===== src/rtl/ps2_frame_receiver_fifo_pkg.sv =====
// Shared types and constants for the PS/2 frame receiver: FSM encoding,
// parity-mode selectors and the parity acceptance rule.
package ps2_frame_receiver_fifo_pkg;

  typedef enum logic [1:0] {
    StIdle   = 2'd0,
    StData   = 2'd1,
    StParity = 2'd2,
    StStop   = 2'd3
  } rx_state_e;

  localparam int unsigned PARITY_NONE = 0;
  localparam int unsigned PARITY_ODD  = 1;
  localparam int unsigned PARITY_EVEN = 2;

  // data_xor is the XOR-reduction of the received data bits.
  function automatic logic parity_ok(input int unsigned mode, input logic data_xor,
                                     input logic par_bit);
    logic ok;
    case (mode)
      PARITY_ODD:  ok = (data_xor ^ par_bit);
      PARITY_EVEN: ok = ~(data_xor ^ par_bit);
      default:     ok = 1'b1;
    endcase
    return ok;
  endfunction

endpackage


===== src/rtl/ps2_frame_receiver_fifo_sync_fifo.sv =====
// Synchronous show-ahead FIFO; a push into a full FIFO is accepted only when
// a pop happens in the same cycle.
module ps2_frame_receiver_fifo_sync_fifo #(
  parameter int unsigned WIDTH = 8,
  parameter int unsigned DEPTH = 4
) (
  input  logic             i_clk,
  input  logic             i_rst,
  input  logic             i_push,
  input  logic             i_pop,
  input  logic [WIDTH-1:0] i_data,
  output logic [WIDTH-1:0] o_head,
  output logic             o_full,
  output logic             o_empty
);

  localparam int unsigned PtrW = $clog2(DEPTH);
  localparam int unsigned CntW = PtrW + 1;

  logic [WIDTH-1:0] r_mem [DEPTH];
  logic [PtrW-1:0]  r_wr_ptr;
  logic [PtrW-1:0]  r_rd_ptr;
  logic [CntW-1:0]  r_count;
  logic             w_push;
  logic             w_pop;

  assign o_full  = (r_count == CntW'(DEPTH));
  assign o_empty = (r_count == '0);
  assign w_pop   = i_pop & ~o_empty;
  assign w_push  = i_push & (~o_full | w_pop);
  assign o_head  = r_mem[r_rd_ptr];

  always_ff @(posedge i_clk or posedge i_rst) begin
    if (i_rst) begin
      r_wr_ptr <= '0;
      r_rd_ptr <= '0;
      r_count  <= '0;
    end else begin
      if (w_push) r_wr_ptr <= r_wr_ptr + PtrW'(1);
      if (w_pop)  r_rd_ptr <= r_rd_ptr + PtrW'(1);
      case ({w_push, w_pop})
        2'b10:   r_count <= r_count + CntW'(1);
        2'b01:   r_count <= r_count - CntW'(1);
        default: r_count <= r_count;
      endcase
    end
  end

  // Storage needs no reset: the head is only meaningful when not empty.
  always_ff @(posedge i_clk) begin
    if (w_push) r_mem[r_wr_ptr] <= i_data;
  end

endmodule


===== src/rtl/ps2_frame_receiver_fifo.sv =====
// PS/2-style frame receiver: synchronise and debounce the device clock, shift in
// start/data/parity/stop, check the frame and queue good data in a FIFO.
module ps2_frame_receiver_fifo
  import ps2_frame_receiver_fifo_pkg::*;
#(
  parameter int unsigned DATA_W      = 8,
  parameter int unsigned PARITY_MODE = 1,
  parameter int unsigned SYNC_STAGES = 2,
  parameter int unsigned DEBOUNCE    = 4,
  parameter int unsigned FIFO_DEPTH  = 4,
  parameter int unsigned TIMEOUT_CYC = 100000
) (
  input  logic              i_clk,
  input  logic              i_rst,
  input  logic              i_ser_clk,
  input  logic              i_ser_data,
  input  logic              i_rd_en,
  output logic [DATA_W-1:0] o_rd_data,
  output logic              o_rd_valid,
  output logic              o_fifo_full,
  output logic              o_parity_err,
  output logic              o_frame_err,
  output logic              o_overflow
);

  localparam int unsigned DbW     = $clog2(DEBOUNCE + 1);
  localparam int unsigned ToW     = $clog2(TIMEOUT_CYC + 1);
  localparam int unsigned BitCntW = $clog2(DATA_W + 1);

  logic [SYNC_STAGES-1:0] r_clk_sync;
  logic [SYNC_STAGES-1:0] r_data_sync;
  logic [DbW-1:0]         r_db_cnt;
  logic                   r_clk_filt;
  logic                   r_clk_filt_prev;
  logic                   w_clk_s;
  logic                   w_data_s;
  logic                   w_strobe;

  rx_state_e              r_state;
  rx_state_e              w_state_d;
  logic [DATA_W-1:0]      r_shift;
  logic [DATA_W-1:0]      w_shift_next;
  logic [BitCntW-1:0]     r_bit_cnt;
  logic                   r_par_bit;
  logic [ToW-1:0]         r_to_cnt;
  logic                   w_timeout;
  logic                   w_last_bit;

  logic                   w_shift_en;
  logic                   w_par_cap;
  logic                   w_push_d;
  logic                   w_perr_d;
  logic                   w_ferr_d;
  logic                   r_push;
  logic                   r_perr;
  logic                   r_ferr;

  logic [DATA_W-1:0]      w_head;
  logic                   w_full;
  logic                   w_empty;

  assign w_clk_s  = r_clk_sync[SYNC_STAGES-1];
  assign w_data_s = r_data_sync[SYNC_STAGES-1];
  assign w_strobe = r_clk_filt_prev & ~r_clk_filt;

  // Chains preset to 1 so reset looks like an idle line and cannot fake a strobe.
  always_ff @(posedge i_clk or posedge i_rst) begin
    if (i_rst) begin
      r_clk_sync      <= '1;
      r_data_sync     <= '1;
      r_db_cnt        <= '0;
      r_clk_filt      <= 1'b1;
      r_clk_filt_prev <= 1'b1;
    end else begin
      r_clk_sync      <= {r_clk_sync[SYNC_STAGES-2:0], i_ser_clk};
      r_data_sync     <= {r_data_sync[SYNC_STAGES-2:0], i_ser_data};
      r_clk_filt_prev <= r_clk_filt;
      if (w_clk_s == r_clk_filt) begin
        r_db_cnt <= '0;
      end else if (r_db_cnt == DbW'(DEBOUNCE - 1)) begin
        r_db_cnt   <= '0;
        r_clk_filt <= w_clk_s;
      end else begin
        r_db_cnt <= r_db_cnt + DbW'(1);
      end
    end
  end

  assign w_last_bit = (r_bit_cnt == BitCntW'(DATA_W - 1));
  assign w_timeout  = (r_state != StIdle) && (r_to_cnt == ToW'(TIMEOUT_CYC - 1));

  always_ff @(posedge i_clk or posedge i_rst) begin
    if (i_rst) r_state <= StIdle;
    else       r_state <= w_state_d;
  end

  always_comb begin
    w_state_d = r_state;
    unique case (r_state)
      StIdle:   if (w_strobe && !w_data_s) w_state_d = StData;
      StData:   if (w_strobe && w_last_bit) begin
                  w_state_d = (PARITY_MODE != PARITY_NONE) ? StParity : StStop;
                end
      StParity: if (w_strobe) w_state_d = StStop;
      StStop:   if (w_strobe) w_state_d = StIdle;
      default:  w_state_d = StIdle;
    endcase
    if (!w_strobe && w_timeout) w_state_d = StIdle;
  end

  always_comb begin
    w_shift_en = 1'b0;
    w_par_cap  = 1'b0;
    w_push_d   = 1'b0;
    w_perr_d   = 1'b0;
    w_ferr_d   = 1'b0;
    unique case (r_state)
      StIdle:   ;
      StData:   w_shift_en = w_strobe;
      StParity: w_par_cap  = w_strobe;
      StStop:   if (w_strobe) begin
                  w_ferr_d = ~w_data_s;
                  w_perr_d = ~parity_ok(PARITY_MODE, ^r_shift, r_par_bit);
                  w_push_d = w_data_s & parity_ok(PARITY_MODE, ^r_shift, r_par_bit);
                end
      default:  ;
    endcase
    if (!w_strobe && w_timeout) w_ferr_d = 1'b1;
  end

  always_comb begin
    w_shift_next = r_shift >> 1;
    w_shift_next[DATA_W-1] = w_data_s;
  end

  // r_shift holds the completed frame until the next start bit, so it feeds the push directly.
  always_ff @(posedge i_clk or posedge i_rst) begin
    if (i_rst) begin
      r_shift   <= '0;
      r_bit_cnt <= '0;
      r_par_bit <= 1'b0;
      r_to_cnt  <= '0;
      r_push    <= 1'b0;
      r_perr    <= 1'b0;
      r_ferr    <= 1'b0;
    end else begin
      r_push <= w_push_d;
      r_perr <= w_perr_d;
      r_ferr <= w_ferr_d;
      if (r_state == StIdle) r_bit_cnt <= '0;
      else if (w_shift_en)   r_bit_cnt <= r_bit_cnt + BitCntW'(1);
      if (w_shift_en) r_shift   <= w_shift_next;
      if (w_par_cap)  r_par_bit <= w_data_s;
      if (r_state == StIdle || w_strobe || w_timeout) r_to_cnt <= '0;
      else                                            r_to_cnt <= r_to_cnt + ToW'(1);
    end
  end

  ps2_frame_receiver_fifo_sync_fifo #(
    .WIDTH (DATA_W),
    .DEPTH (FIFO_DEPTH)
  ) u_fifo (
    .i_clk   (i_clk),
    .i_rst   (i_rst),
    .i_push  (r_push),
    .i_pop   (i_rd_en),
    .i_data  (r_shift),
    .o_head  (w_head),
    .o_full  (w_full),
    .o_empty (w_empty)
  );

  assign o_rd_valid   = ~w_empty;
  assign o_rd_data    = w_empty ? '0 : w_head;
  assign o_fifo_full  = w_full;
  assign o_parity_err = r_perr;
  assign o_frame_err  = r_ferr;
  // Full implies non-empty, so a raised i_rd_en always frees a slot.
  assign o_overflow   = r_push & w_full & ~i_rd_en;

endmodule

===== config.mk =====
export PLATFORM = ihp-sg13g2
export DESIGN_NAME = ps2_frame_receiver_fifo
export DESIGN_NICKNAME = d
export VERILOG_FILES = /design/src/rtl/ps2_frame_receiver_fifo_pkg.sv /design/src/rtl/ps2_frame_receiver_fifo_sync_fifo.sv /design/src/rtl/ps2_frame_receiver_fifo.sv
export SDC_FILE = /design/constraint.sdc
export NUM_CORES = 1
export LEC_CHECK = 0
export BUFFER_PORTS_ARGS = -buffer_cell sg13g2_buf_2
export CORE_MARGIN = 30
export CORE_UTILIZATION = 33
export DETAILED_ROUTE_END_ITERATION = 16
export GPL_ROUTABILITY_DRIVEN = 0
export MAX_ROUTING_LAYER = Metal4
export PLACE_DENSITY = 0.59
export SLEW_MARGIN = 10
export SYNTH_ARGS = -nofsm -noshare
export SYNTH_HDL_FRONTEND = slang
export SYNTH_SLANG_ARGS = --single-unit

===== constraint.sdc =====
create_clock -name i_clk -period 1.7 [get_ports i_clk]
set_clock_uncertainty 0.2 [all_clocks]
set_input_delay 0.085 -clock i_clk [delete_from_list [all_inputs] [get_ports i_clk]]
set_output_delay 0.085 -clock i_clk [all_outputs]
set_load 0.02 [all_outputs]

==> Word-level counts from Yosys, hierarchy flattened <==
Memories as Yosys holds them, arrays and structs flattened.
Index checks and enable logic that the tools add are counted.
{ "totals": {"regBits": 51, "mem_bits_rw": 32, "in_bits": 5, "output_inout_bits": 13, "elab_cells": 93, "n_memories": 1} }
{ "mem_list": {"columns": ["name", "words", "width", "read_ports", "rd_ports_with_merged_regs", "write_ports", "line", "source"], "rows": [
  ["u_fifo.r_mem", 4, 8, 1, 0, 1, "ps2_frame_receiver_fifo_sync_fifo.sv:20", "logic [WIDTH-1:0] r_mem [DEPTH];"]
]} }
{ "op_classes": {"addsub": 7, "n_eq_ne": 14, "muxes": 24, "n_bitwise": 15, "reduce_logical": 16} }
{ "ops": {"columns": ["operator", "n"], "rows": [
  ["$add A17 B1 Y17 const B", 1],
  ["$eq A17 B17 Y1 const B", 1],
  ["$mux W17", 1],
  ["$ne A3 B3 Y1 const B", 4],
  ["$mux W1", 11],
  ["$mux W2", 5],
  ["$mux W4", 2],
  ["$mux W8", 1],
  ["$pmux W2 S4", 1],
  ["$reduce_xor A8 Y1", 1],
  ["$not A1 Y1", 7],
  ["$add A3 B1 Y3 const B", 2],
  ["$and A1 B1 Y1", 6],
  ["$eq A2 B2 Y1 const B", 3],
  ["$mux W3", 2],
  ["$pmux W3 S2", 1],
  ["$reduce_bool A2 Y1", 3],
  ["$add A2 B1 Y2 const B", 2],
  ["$add A4 B1 Y4 const B", 1],
  ["$eq A2 B1 Y1 const B", 2],
  ["$eq A4 B3 Y1 const B", 1],
  ["$logic_and A1 B1 Y1", 4],
  ["$reduce_and A4 Y1", 1],
  ["$eq A3 B2 Y1 const B", 1],
  ["10 further kinds", 12]
]} }

==> Depth between registers and ports, before layout <==
Gate-level depths: netlist (run 1).
{ "logic_depth": {"ltp_word": 7, "depth_mapped": 7, "mapped_depth_nobuf": 4} }

==> Modules after synthesis <==
A second synthesis (run 1) with hierarchy kept.
{ "unflattened": {"hier_cells": 329, "area_unflattened_um2": 7137.8} }
{ "by_module_without_submodules": {"columns": ["module", "n_inst", "cells_each", "area_each_um2", "seq_area_each_um2"], "rows": [
  ["ps2_frame_receiver_fifo", 1, 203, 3824.8, 2155.5],
  ["ps2_frame_receiver_fifo_sync_fifo", 1, 126, 3313.1, 1910.6]
]} }

==> Worst setup path before layout (run 1) <==
Ideal clock, no wire load.
{ "synth_timing": {"path_type": "register -> register", "start": "register r_to_cnt[5]", "end": "register r_to_cnt[10]", "setup_time_ns": 0.122, "arrival_ns": 0.922, "required_ns": 1.378, "slack_ns": 0.455, "stages_incl_launch_ff": 7, "path_buffers": 2, "synth_period_minus_slack_ns": 1.245, "path_cell_list": "dfrbpq_1 -> nor4_2 -> and4_1 -> and4_1 -> buf_8 -> buf_16 -> nor3_2"} }
{ "synth_between": {"elab_chain_len": 4, "elab_cells_between_ends": 5, "cone_classes": "add/sub: 1; eq/ne: 1; mux: 1; reduce/logical: 2"} }
{ "synth_lines": {"columns": ["element", "line", "source"], "rows": [
  ["start: declaration", "ps2_frame_receiver_fifo.sv:45", "logic [ToW-1:0] r_to_cnt;"],
  ["start signal: assignment", "ps2_frame_receiver_fifo.sv:155", "else r_to_cnt <= r_to_cnt + ToW'(1);"],
  ["branches (longest 3 deep; another with $add A17 B1 Y17)", null, null],
  ["$mux W17 (*)", "ps2_frame_receiver_fifo.sv:154", "if (r_state == StIdle || w_strobe || w_timeout) r_to_cnt <= '0;"]
]} }
Mark *: on every way between the ends.
A chain may end at the register's enable or synchronous reset.

==> Worst setup path after layout (run 1) <==
{ "layout_timing": {"start": "register r_to_cnt[5]", "end": "register r_to_cnt[2]"} }
{ "layout_between": {"elab_chain_len": 4} }
{ "layout_lines": {"columns": ["element", "line", "source"], "rows": [
  ["$eq A17 B17 Y1", "ps2_frame_receiver_fifo.sv:90", "assign w_timeout = (r_state != StIdle) && (r_to_cnt == ToW'(TIMEOUT_CYC - 1));"],
  ["$logic_and A1 B1 Y1", "ps2_frame_receiver_fifo.sv:90", null],
  ["$logic_or A1 B1 Y1", "ps2_frame_receiver_fifo.sv:154", null],
  ["$mux W17", "ps2_frame_receiver_fifo.sv:154", null]
]} }
No other way between the ends.

==> results of run 1 <==
==> cell type report <==
type | instances | area (µm²) | area share [%]
clock buffer | 17 | 749 | 8.72
timing repair buffer | 49 | 461 | 5.36
inverter | 14 | 76.2 | 0.886
tie | 32 | 232 | 2.70
clock inverter | 13 | 70.8 | 0.823
multi-input combinational | 217 | 2940 | 34.2
sequential | 83 | 4070 | 47.3
==> critical path, delay by kind of cell (launching register included) <==
family / cells / cell delay (ns)
buf+inv: 1 / 0.21
flops: 1 / 0.24
simple gates: 4 / 0.72
==> flip-flops by register name, summed over array words and instances, names as in the netlist <==
name,cells
u_fifo.r_rd_ptr,2
r_clk_filt_prev,1
r_push,1
r_db_cnt,3
r_data_sync,2
u_fifo.r_wr_ptr,2
o_parity_err,1
r_shift,8
r_state,2
u_fifo.r_mem,32
u_fifo.r_count,3
o_frame_err,1
r_bit_cnt,4
r_to_cnt,17
r_clk_sync,2
r_clk_filt,1
r_par_bit,1
==> routing by layer <==
metal   vias to the layer above  wire, µm
Metal2                     1121      6030
Metal1                     1386         -
Metal5                        -         0
Metal4                        0        83
Metal3                       15      4410
==> cell usage in the layout, fill, tap and decap left out, types with 6 or more instances in the layout <==
cell                  count
sg13g2_dfrbpq_1          83
sg13g2_mux2_1            44
sg13g2_tiehi             32
sg13g2_inv_1             27
sg13g2_buf_1             23
sg13g2_xnor2_1           19
sg13g2_buf_2             19
sg13g2_nor2_1            17
sg13g2_buf_16            16
sg13g2_nor2b_1           12
sg13g2_nor3_2            11
sg13g2_nand3_1           11
sg13g2_nor3_1            11
sg13g2_nand2_1           11
sg13g2_a21oi_1            9
sg13g2_xor2_1             9
sg13g2_nand4_1            8
sg13g2_mux4_1             8
sg13g2_a21o_1             7
sg13g2_and4_1             6
sg13g2_dlygate4sd3_1      6
==> where the power goes <==
group	internal, mW	total [mW]	switching, mW
clock	1.43	2.06	0.635
combinational	0.477	0.827	0.350
sequential	3.01	3.22	0.213
total	4.92	6.12	1.20
==> path summary, 6_finish.rpt <==
kind	start	end	slack [ns]	depth (start not counted)
max in group asynchronous	i_rst	o_parity_err	0.57	5
min	r_clk_filt	r_clk_filt_prev	0.06	0
min reg2reg	r_clk_filt	r_clk_filt_prev	0.06	0
max reg2reg	r_to_cnt[5]	r_to_cnt[2]	0.21	5
max	r_to_cnt[5]	r_to_cnt[2]	0.21	5
min in group asynchronous	i_rst	r_to_cnt[13]	0.31	3
==> cells by family (layout without fill, tap and decap cells) <==
kind of cell | Yosys count | after routing | share of synthesized area (%)
AOI/OAI and AO/OA | 27 | 27 | 4.02
and+or+nand+nor | 110 | 110 | 15.5
DFF | 83 | 83 | 55.3
buffers and inverters | 32 | 93 | 4.54
other | 1 | 32 | 0.0988
xor gates and xnor gates | 28 | 28 | 5.53
muxes | 52 | 52 | 15.0
==> results.sh, run 1 <==
export IMPL_cts_made_buffers=17
export IMPL_post_dp_cell_area_mm2=0.00768
export IMPL_max_slew_worst_pin_slew_ns=0.510
export IMPL_post_route_util_pct=39.2
export IMPL_postcts_resize_cnt=0
export IMPL_track_usage_pct=4.71
export IMPL_postSynthAreaPerCell_um2=22.1
export IMPL_filler_cell_count=1302
export IMPL_post_route_worst_setup_slack_ns=0.211
export IMPL_dieArea_mm2=0.0438
export IMPL_initialDrtViolationCount=77
export IMPL_cts_sinks=83
export IMPL_cellPowerDensity_mw_per_mm2=712
export IMPL_stdcell_area_mm2=0.00860
export IMPL_post_synth_inst_count=333
export IMPL_number_of_max_fanout_violations_in_the_final_report=1
export IMPL_routed_wl_um=10500
export IMPL_grt_overflow=0
export IMPL_use_metal3_pct=5.24
export IMPL_layoutNonFillerInstCount=425
export IMPL_finalHoldWorstSlack_ns=0.0609
export IMPL_setup_total_negative_slack_ns=0
export IMPL_post_place_setup_slack_ns=0.212
export IMPL_clock_fmax_mhz=671
export IMPL_via_count=2522
export IMPL_synth_commonest_cells="sg13g2_dfrbpq_1, sg13g2_mux2_1, sg13g2_xnor2_1"
export IMPL_clk_transition_reported_paths_ns=0.03
export IMPL_cell_area_after_synthesis_mm2=0.00735
export IMPL_avgRoutedWirePerCell_um=24.8
export IMPL_grt_setup_unrepaired="no"
export IMPL_final_nets=419
export IMPL_worst_ep_required_time_ns=1.67
export IMPL_via_count_of_the_first_global_routing_pass=2706
export IMPL_clock_latency_ns=0.29
export IMPL_floorplan_initialDensity_pct=33.5
export IMPL_synth_seq_area_share_pct=55.3
export IMPL_post_cts_setup_buffers=0
export IMPL_global_route_wire_length_before_repair_um=17300
export IMPL_grt_start_max_net_pins=17
export IMPL_place_port_buffers=17
export IMPL_layout_area_overhead_vs_synth_pct=17.0
export IMPL_slew_violations=0
export IMPL_timing_final_hold_violations=0
export IMPL_cp_arrival_ns=1.46
export IMPL_grt_busiest_layer="Metal2"
export IMPL_synth_most_common_cell="sg13g2_dfrbpq_1"
export IMPL_top_level_ports=18
export IMPL_max_slew_margin_pct=79.6
export IMPL_cts_hold_repair_buffers=6
export IMPL_cp_max_fo=7
export IMPL_die_h_um=209
export IMPL_global_route_usage_metal4_pct=0
export IMPL_ys_warnings_count=1
export IMPL_drt_first_pass_iters=4
export IMPL_cts_htree_levels=4
export IMPL_place_inst=389
export IMPL_tritoncts_clock_tree="done"
export IMPL_max_cap_violations=0
export IMPL_violations="fanout limit"
export IMPL_period_needed_ns=1.49
export IMPL_synth_top_cell_by_area="sg13g2_dfrbpq_1"
export IMPL_setup_worst_path_end_class="flop"
export IMPL_number_of_antenna_violations_at_the_first_check_in_global_routing=0
export IMPL_cp_slowest_cell="sg13g2_and4_1"
export IMPL_synth_area_leaders="sg13g2_dfrbpq_1, sg13g2_mux2_1, sg13g2_mux4_1"
export IMPL_final_layout_size_suffix_gt1_share_pct=12.5
export IMPL_critPathKind="reg2reg"
export IMPL_global_route_metal2_utilization_pct=8.74
export IMPL_postSynth_topFlopCell="sg13g2_dfrbpq_1"
export IMPL_row_count=39
export IMPL_die_x_um=209
export IMPL_post_synth_top_area_fraction_pct=55.3
export IMPL_yosys_cell_types=37
export IMPL_well_tap_count=0
export IMPL_viasPerCell=5.93
export IMPL_power_total_mw=6.12
export IMPL_timing_final_crit_share_pct=87.6
export IMPL_drtAntennaViolNets=0
export IMPL_crit_path_frequent_cell="sg13g2_and4_1"
export IMPL_setup_violations_final=0
export IMPL_core_area_mm2=0.0219
export IMPL_dpl_hpwl_um=7710
export IMPL_drc=0
export IMPL_critPathLaunchType="flop"
export IMPL_clk_path_buf_depth=2
export IMPL_status="finished, violations left"
export IMPL_cp_slowest_stage_delay_ns=0.25
export IMPL_worst_ir_drop_vdd_uv=11100
export IMPL_ys_seq_elements=83
export IMPL_worstPathCellList="nor4_2 > and4_1 > and4_1 > buf_1 > nor3_1"
export IMPL_leakage_nw=890
export IMPL_insertedDiodeCount=0
export IMPL_min_delay_path_class="reg2reg"
export IMPL_cts_root_buffer="sg13g2_buf_8"
(Power assumes the default switching activity.)
==> inputs of run 2 (changes only) <==
--- a/config.mk
+++ b/config.mk
@@ -11,7 +11,7 @@
 export DETAILED_ROUTE_END_ITERATION = 16
 export GPL_ROUTABILITY_DRIVEN = 0
 export MAX_ROUTING_LAYER = Metal4
-export PLACE_DENSITY = 0.59
+export PLACE_DENSITY = 0.61
 export SLEW_MARGIN = 10
 export SYNTH_ARGS = -nofsm -noshare
 export SYNTH_HDL_FRONTEND = slang
==> constraint.sdc (replaced) <==
create_clock -name i_clk -period 1.3 [get_ports i_clk]
set_clock_uncertainty 0.2 [all_clocks]
set_input_delay 0.065 -clock i_clk [delete_from_list [all_inputs] [get_ports i_clk]]
set_output_delay 0.065 -clock i_clk [all_outputs]
set_load 0.02 [all_outputs]
==> run 2 against run 1 <==
  * The flow finishes with violations (fanout limit, setup timing)
  * Non-clock buffer count is 44 higher
  * Maximum frequency is 13% higher
  * Die area stayed put
  * Sequential power is 28% higher
  * Critical path type unchanged
  * Critical endpoint is now r_state[0]
  * Cell count is 10% higher
  * Largest cell class unchanged
  * Clock power is 32% higher
==> results.sh, run 2 (synthesis gave the netlist of run 1 again) <==
export IMPL_min_from="i_ser_clk"
export IMPL_route_metal3_wl_um=4830
export IMPL_clock_fmax_mhz=759
export IMPL_clock_latency_ns=0.30
export IMPL_slew_violations=0
export IMPL_netSwitchingPower_mw=1.63
export IMPL_grt_busiest_layer="Metal2"
export IMPL_cts_sinks=83
export IMPL_worst_path_buf_inv=1
export IMPL_cellPowerDensity_mw_per_mm2=881
export IMPL_worst_ir_drop_vdd_uv=16200
export IMPL_max_slew_margin_pct=90.0
export IMPL_cp_slowest_cell="sg13g2_and4_2"
export IMPL_place_port_buffers=17
export IMPL_layout_area_overhead_vs_synth_pct=26.2
export IMPL_mostFrequentLayoutCells="sg13g2_dfrbpq_1, sg13g2_buf_1, sg13g2_mux2_1, sg13g2_tiehi, sg13g2_inv_1"
export IMPL_critPathLaunchType="flop"
export IMPL_well_tap_count=0
export IMPL_drt_first_pass_iters=4
export IMPL_cts_htree_levels=4
export IMPL_switching_share_pct=19.9
export IMPL_seqPwrFrac_pct=50.4
export IMPL_global_route_metal2_utilization_pct=8.99
export IMPL_routed_wl_um=11500
export IMPL_finalHoldWorstSlack_ns=0.0411
export IMPL_violations="fanout limit, setup timing"
export IMPL_p_clk_share_pct=33.2
export IMPL_clk_transition_reported_paths_ns=0.03
export IMPL_cts_made_buffers=17
export IMPL_drtAntennaViolNets=0
export IMPL_via_count=2715
export IMPL_comb_power_share_pct=16.4
export IMPL_leakage_nw=860
export IMPL_largest_register_ff_count=32
export IMPL_setup_reg_to_reg_worst_slack_ns=-0.02
export IMPL_power_total_mw=8.18
export IMPL_worst_ep_required_time_ns=1.26
export IMPL_setup_violations_final=2
export IMPL_drc=0
export IMPL_via_count_of_the_first_global_routing_pass=2937
export IMPL_period_needed_ns=1.32
export IMPL_grt_setup_unrepaired="yes"
export IMPL_number_of_max_fanout_violations_in_the_final_report=1
export IMPL_grt_overflow=0
export IMPL_layout_top_registers="u_fifo.r_mem x32, r_to_cnt x17, r_shift x8"
export IMPL_max_cap_violations=0
export IMPL_die_x_um=209
export IMPL_multiInputGateArea_mm2=0.00302
export IMPL_insertedDiodeCount=0
export IMPL_floorplan_initialDensity_pct=33.5
export IMPL_global_route_usage_metal4_pct=0.0197
export IMPL_worstPathCellList="nor4_2 > and4_1 > and4_2 > buf_2 > a221oi_1"
export IMPL_layout_cells_most_common="sg13g2_dfrbpq_1"
export IMPL_max_slew_worst_pin_slew_ns=0.252
export IMPL_cp_max_fo=7
export IMPL_internal_power_mw=6.55
export IMPL_worst_reg2reg_path_startpoint="r_to_cnt[12]"
export IMPL_viasPerCell=5.79
export IMPL_worst_hold_path_stage_count=3
export IMPL_row_count=39
export IMPL_wl_metal2_um=6570
export IMPL_clk_path_buf_depth=2
export IMPL_die_h_um=209
export IMPL_cp_arrival_ns=1.28
export IMPL_core_area_mm2=0.0219
export IMPL_dieArea_mm2=0.0438
export IMPL_timing_final_hold_violations=0
export IMPL_cp_slowest_stage_delay_ns=0.27
export IMPL_initialDrtViolationCount=110
export IMPL_grt_start_max_net_pins=17
export IMPL_number_of_antenna_violations_at_the_first_check_in_global_routing=0
export IMPL_min_delay_path_class="in2reg"
export IMPL_register_area_mm2=0.00407
export IMPL_routed_wl_metal4_um=107
export IMPL_largest_register="u_fifo.r_mem"
export IMPL_setup_total_negative_slack_ns=-0.0202
export IMPL_worst_hold_path_endpoint="r_clk_sync[0]"
export IMPL_tritoncts_clock_tree="done"
export IMPL_cts_root_buffer="sg13g2_buf_8"
export IMPL_top_level_ports=18
export IMPL_use_metal3_pct=5.67
export IMPL_worst_r2r_path_depth=5
export IMPL_worst_path_dominant_cell_family="simple AND/OR/NAND/NOR gates"
export IMPL_dpl_hpwl_um=8150
export IMPL_critPathKind="reg2reg"
export IMPL_final_layout_size_suffix_gt1_share_pct=20.3
export IMPL_avgRoutedWirePerCell_um=24.5
export IMPL_reg2reg_to="r_state[0]"
export IMPL_setup_worst_path_end_class="flop"
export IMPL_global_route_wire_length_before_repair_um=18600
export IMPL_status="finished, violations left"
export IMPL_track_usage_pct=4.96
export IMPL_final_nets=463
export IMPL_post_route_worst_setup_slack_ns=-0.0177
export IMPL_filler_cell_count=1276
export IMPL_timing_final_crit_share_pct=101
run 2: changes by cell type in the layout (fill, tap and decap cells not counted), moves of 4 or more:
| cell | previous run | this run |
|---|---|---|
| sg13g2_buf_4 | 0 | 6 |
| sg13g2_dfrbpq_2 | 0 | 4 |
| sg13g2_nor2b_2 | 1 | 6 |
| sg13g2_buf_2 | 19 | 23 |
| sg13g2_buf_8 | 2 | 13 |
| sg13g2_buf_1 | 23 | 45 |
| sg13g2_nor2b_1 | 12 | 7 |
| sg13g2_dfrbpq_1 | 83 | 79 |
run 2: final cells by class:
type                    count  area share [%]
repair buffers             93            11.3
multi-input cells         217            32.6
clock buffers              17            8.08
inverters                  14           0.841
flip-flops and latches     83            43.9
clock inverters            13           0.763
tie cells                  32            2.50
run 2: repair_timing:
action / CTS / global route
setup endpoints to repair: 26 / 35
hold endpoints to repair: 27 / 0
resized for setup: 12 / 34
hold buffers: 6 / 0
pin swaps: 4 / 22
setup buffers: 5 / 6
run 2: worst max path at each step:
stage	from	endpoint	slack, ns	cells after the start
floorplan	r_to_cnt[5]	r_to_cnt[10]	0.06	6
global placement	r_to_cnt[5]	r_to_cnt[16]	-0.01	5
detailed placement	r_to_cnt[5]	r_to_cnt[16]	-0.09	5
CTS	r_to_cnt[2]	r_to_cnt[8]	0.004	5
global route	r_to_cnt[5]	r_to_cnt[11]	-0.08	6
finish	r_to_cnt[12]	r_state[0]	-0.02	5
run 2: power groups by stage:
stage,combinational (mW),sequential [mW],clock [mW]
finish,1.34,4.12,2.72
global route,1.47,4.15,2.89
CTS,1.30,4.12,2.76
detailed placement,1.25,4.14,0
global placement,1.23,4.14,0
floorplan,0.954,4.15,0
run 2: metrics by stage:
step	worst slack (ns)	cells	util (%)	cell area, µm²
floorplan	0.0555	364	-	7580
global placement	-0.0102	423	36.3	7970
detailed placement	-0.0896	423	36.3	7970
CTS	0.00385	464	41.1	9000
global route	-0.0752	469	42.3	9280
finish	-0.0177	469	42.3	9280
run 2: layer usage:
layer	part of all wire, %	vias up
Metal1	-	1482
Metal2	57	1202
Metal3	42	31
Metal5	0	-
Metal4	0.93	0
run 2: worst register-to-register path, stage delays in order (launching register included):
cell	delay, ns
sg13g2_dfrbpq_2	0.19
sg13g2_nor4_2	0.15
sg13g2_and4_1	0.19
sg13g2_and4_2	0.27
sg13g2_buf_2	0.12
sg13g2_a221oi_1	0.07
==> inputs of run 3 (changes only) <==
--- a/config.mk
+++ b/config.mk
@@ -7,11 +7,11 @@
 export LEC_CHECK = 0
 export BUFFER_PORTS_ARGS = -buffer_cell sg13g2_buf_2
 export CORE_MARGIN = 30
-export CORE_UTILIZATION = 33
+export CORE_UTILIZATION = 54
 export DETAILED_ROUTE_END_ITERATION = 16
 export GPL_ROUTABILITY_DRIVEN = 0
 export MAX_ROUTING_LAYER = Metal4
-export PLACE_DENSITY = 0.61
+export PLACE_DENSITY = 0.87
 export SLEW_MARGIN = 10
 export SYNTH_ARGS = -nofsm -noshare
 export SYNTH_HDL_FRONTEND = slang
==> run 3 against run 2 <==
  * The run still ends with fanout limit, setup timing unresolved
  * Sequential share of layout area is 1.9 points higher
  * Die area is 29% lower
  * Clock power is 40% lower
  * First-iteration DRC count rose by 79%
  * Via count increased by 4.9%
  * Cell area fell by 4.0%
  * Maximum frequency decreased by 1.4%
  * Largest cell class unchanged
  * Register-to-register slack lost 0.02 ns
  * Cell count increased by 0.21%
  * Count of clock-buffer cells in the layout is the same
  * Hold slack gained 0.031 ns
==> results.sh, run 3 (synthesis gave the netlist of run 1 again) <==
export IMPL_clock_latency_ns=0.34
export IMPL_cts_sinks=83
export IMPL_viasPerCell=6.06
export IMPL_drt_first_pass_iters=4
export IMPL_tritoncts_clock_tree="done"
export IMPL_track_usage_pct=7.44
export IMPL_critPathLaunchType="flop"
export IMPL_core_area_mm2=0.0132
export IMPL_routed_wl_um=12300
export IMPL_worst_hold_path_endpoint="r_db_cnt[2]"
export IMPL_largest_register_ff_count=32
export IMPL_critPathKind="reg2reg"
export IMPL_die_h_um=177
export IMPL_worst_ir_drop_vdd_uv=6520
export IMPL_cts_root_buffer="sg13g2_buf_4"
export IMPL_via_count_of_the_first_global_routing_pass=2900
export IMPL_top_level_ports=18
export IMPL_insertedDiodeCount=0
export IMPL_via_count=2849
export IMPL_cts_made_buffers=17
export IMPL_dieArea_mm2=0.0312
export IMPL_min_from="r_db_cnt[2]"
export IMPL_reg2reg_to="o_frame_err"
export IMPL_drtAntennaViolNets=0
export IMPL_global_route_wire_length_before_repair_um=19000
export IMPL_row_count=30
export IMPL_drc=0
export IMPL_slew_violations=0
export IMPL_worstPathCellList="nand2_1 > nor4_2 > and4_2 > buf_8 > a21o_1"
export IMPL_largest_register="u_fifo.r_mem"
export IMPL_cp_arrival_ns=1.36
export IMPL_number_of_antenna_violations_at_the_first_check_in_global_routing=0
export IMPL_max_slew_worst_pin_slew_ns=0.228
export IMPL_post_route_worst_setup_slack_ns=-0.0357
export IMPL_timing_final_crit_share_pct=103
export IMPL_worst_ep_required_time_ns=1.32
export IMPL_clk_transition_reported_paths_ns=0.04
export IMPL_min_delay_path_class="reg2reg"
export IMPL_layout_area_overhead_vs_synth_pct=21.2
export IMPL_max_slew_margin_pct=90.9
export IMPL_clk_path_buf_depth=2
export IMPL_leakage_nw=337
export IMPL_grt_start_max_net_pins=17
export IMPL_avgRoutedWirePerCell_um=26.1
export IMPL_max_cap_violations=0
export IMPL_post_place_setup_slack_ns=-0.00295
export IMPL_place_port_buffers=17
export IMPL_period_needed_ns=1.34
export IMPL_number_of_max_fanout_violations_in_the_final_report=1
export IMPL_cp_max_fo=5
export IMPL_final_nets=464
export IMPL_grt_overflow=0
export IMPL_setup_reg_to_reg_worst_slack_ns=-0.04
export IMPL_initialDrtViolationCount=197
export IMPL_cp_slowest_stage_delay_ns=0.28
export IMPL_worst_hold_path_stage_count=2
export IMPL_timing_final_hold_violations=0
export IMPL_status="finished, violations left"
export IMPL_violations="fanout limit, setup timing"
export IMPL_cts_htree_levels=4
export IMPL_worst_path_dominant_cell_family="simple AND/OR/NAND/NOR gates"
export IMPL_worst_r2r_path_depth=5
export IMPL_setup_worst_path_end_class="flop"
export IMPL_layout_cells_most_common="sg13g2_dfrbpq_1"
export IMPL_worst_path_buf_inv=1
export IMPL_grt_setup_unrepaired="yes"
export IMPL_cellPowerDensity_mw_per_mm2=801
export IMPL_final_layout_size_suffix_gt1_share_pct=20.6
export IMPL_die_x_um=177
export IMPL_setup_violations_final=17
export IMPL_clock_fmax_mhz=749
export IMPL_power_total_mw=7.14
export IMPL_worst_reg2reg_path_startpoint="r_to_cnt[9]"
export IMPL_mostFrequentLayoutCells="sg13g2_dfrbpq_1, sg13g2_mux2_1, sg13g2_buf_1, sg13g2_tiehi, sg13g2_buf_8"
export IMPL_well_tap_count=0
export IMPL_cp_slowest_cell="sg13g2_and4_2"
export IMPL_layout_top_registers="u_fifo.r_mem x32, r_to_cnt x17, r_shift x8"
export IMPL_floorplan_initialDensity_pct=55.8
export IMPL_dpl_hpwl_um=8330
-- run 3: stage by stage --
step,setup TNS [ns],std cells,util [%],hold WS (ns),cell area [µm²]
floorplan,0,364,-,-0.0842,7580
global placement,0,414,60.2,-0.0265,7930
detailed placement,-0.00295,414,60.2,-0.0260,7930
CTS,-0.338,454,65.5,0.0770,8630
global route,-2.18,470,67.6,0.0969,8910
finish,-0.320,470,67.6,0.0725,8910
-- run 3: layout make-up --
cell class | count | area, µm²
inverters | 14 | 78.0
clock buffers | 17 | 392
repair buffers | 94 | 1050
tie cells | 32 | 232
clock inverters | 13 | 70.8
multi-input cells | 217 | 3000
fillers | 556 | 4270
flip-flops and latches | 83 | 4080
-- run 3: per-layer routing --
metal   routed length, µm  part of all wire [%]  GRT usage, %  up-vias
Metal4                354                   2.9         0.158        0
Metal1                  -                     -             -     1487
Metal5                  0                     0             -        -
Metal3               4740                    39          7.55       67
Metal2               7180                    58          14.6     1295
-- run 3: worst max-delay path by stage --
stage | endpoint | start | cells past startpoint | slack (ns)
5_1_grt | o_rd_data[3] | u_fifo.r_rd_ptr[0] | 4 | -0.11
3_3_place_gp | r_to_cnt[11] | r_to_cnt[2] | 5 | 0.05
6_report | o_frame_err | r_to_cnt[9] | 5 | -0.04
3_5_place_dp | r_to_cnt[1] | r_to_cnt[14] | 5 | -0.003
4_1_cts | o_rd_data[6] | u_fifo.r_rd_ptr[0] | 4 | -0.06
2_1_floorplan | r_to_cnt[10] | r_to_cnt[5] | 6 | 0.06
-- run 3: power breakdown --
part           switching (mW)  internal (mW)
registers               0.199           3.94
clock network           0.664          0.958
logic                   0.625          0.750
total                    1.49           5.65
-- run 3: worst reg2reg max path, stage by stage, from the launching register on --
cell and delay [ns]:
sg13g2_dfrbpq_1 0.22, sg13g2_nand2_1 0.13, sg13g2_nor4_2 0.20, sg13g2_and4_2 0.28, sg13g2_buf_8 0.10, sg13g2_a21o_1 0.09
-- run 3: what timing repair did --
item / CTS / global route
gates resized for setup: 15 / 28
setup endpoints to repair: 25 / 57
pin swaps: 1 / 14
hold buffers: 8 / 0
setup buffers: 3 / 16
endpoints found under the hold margin: 25 / 0
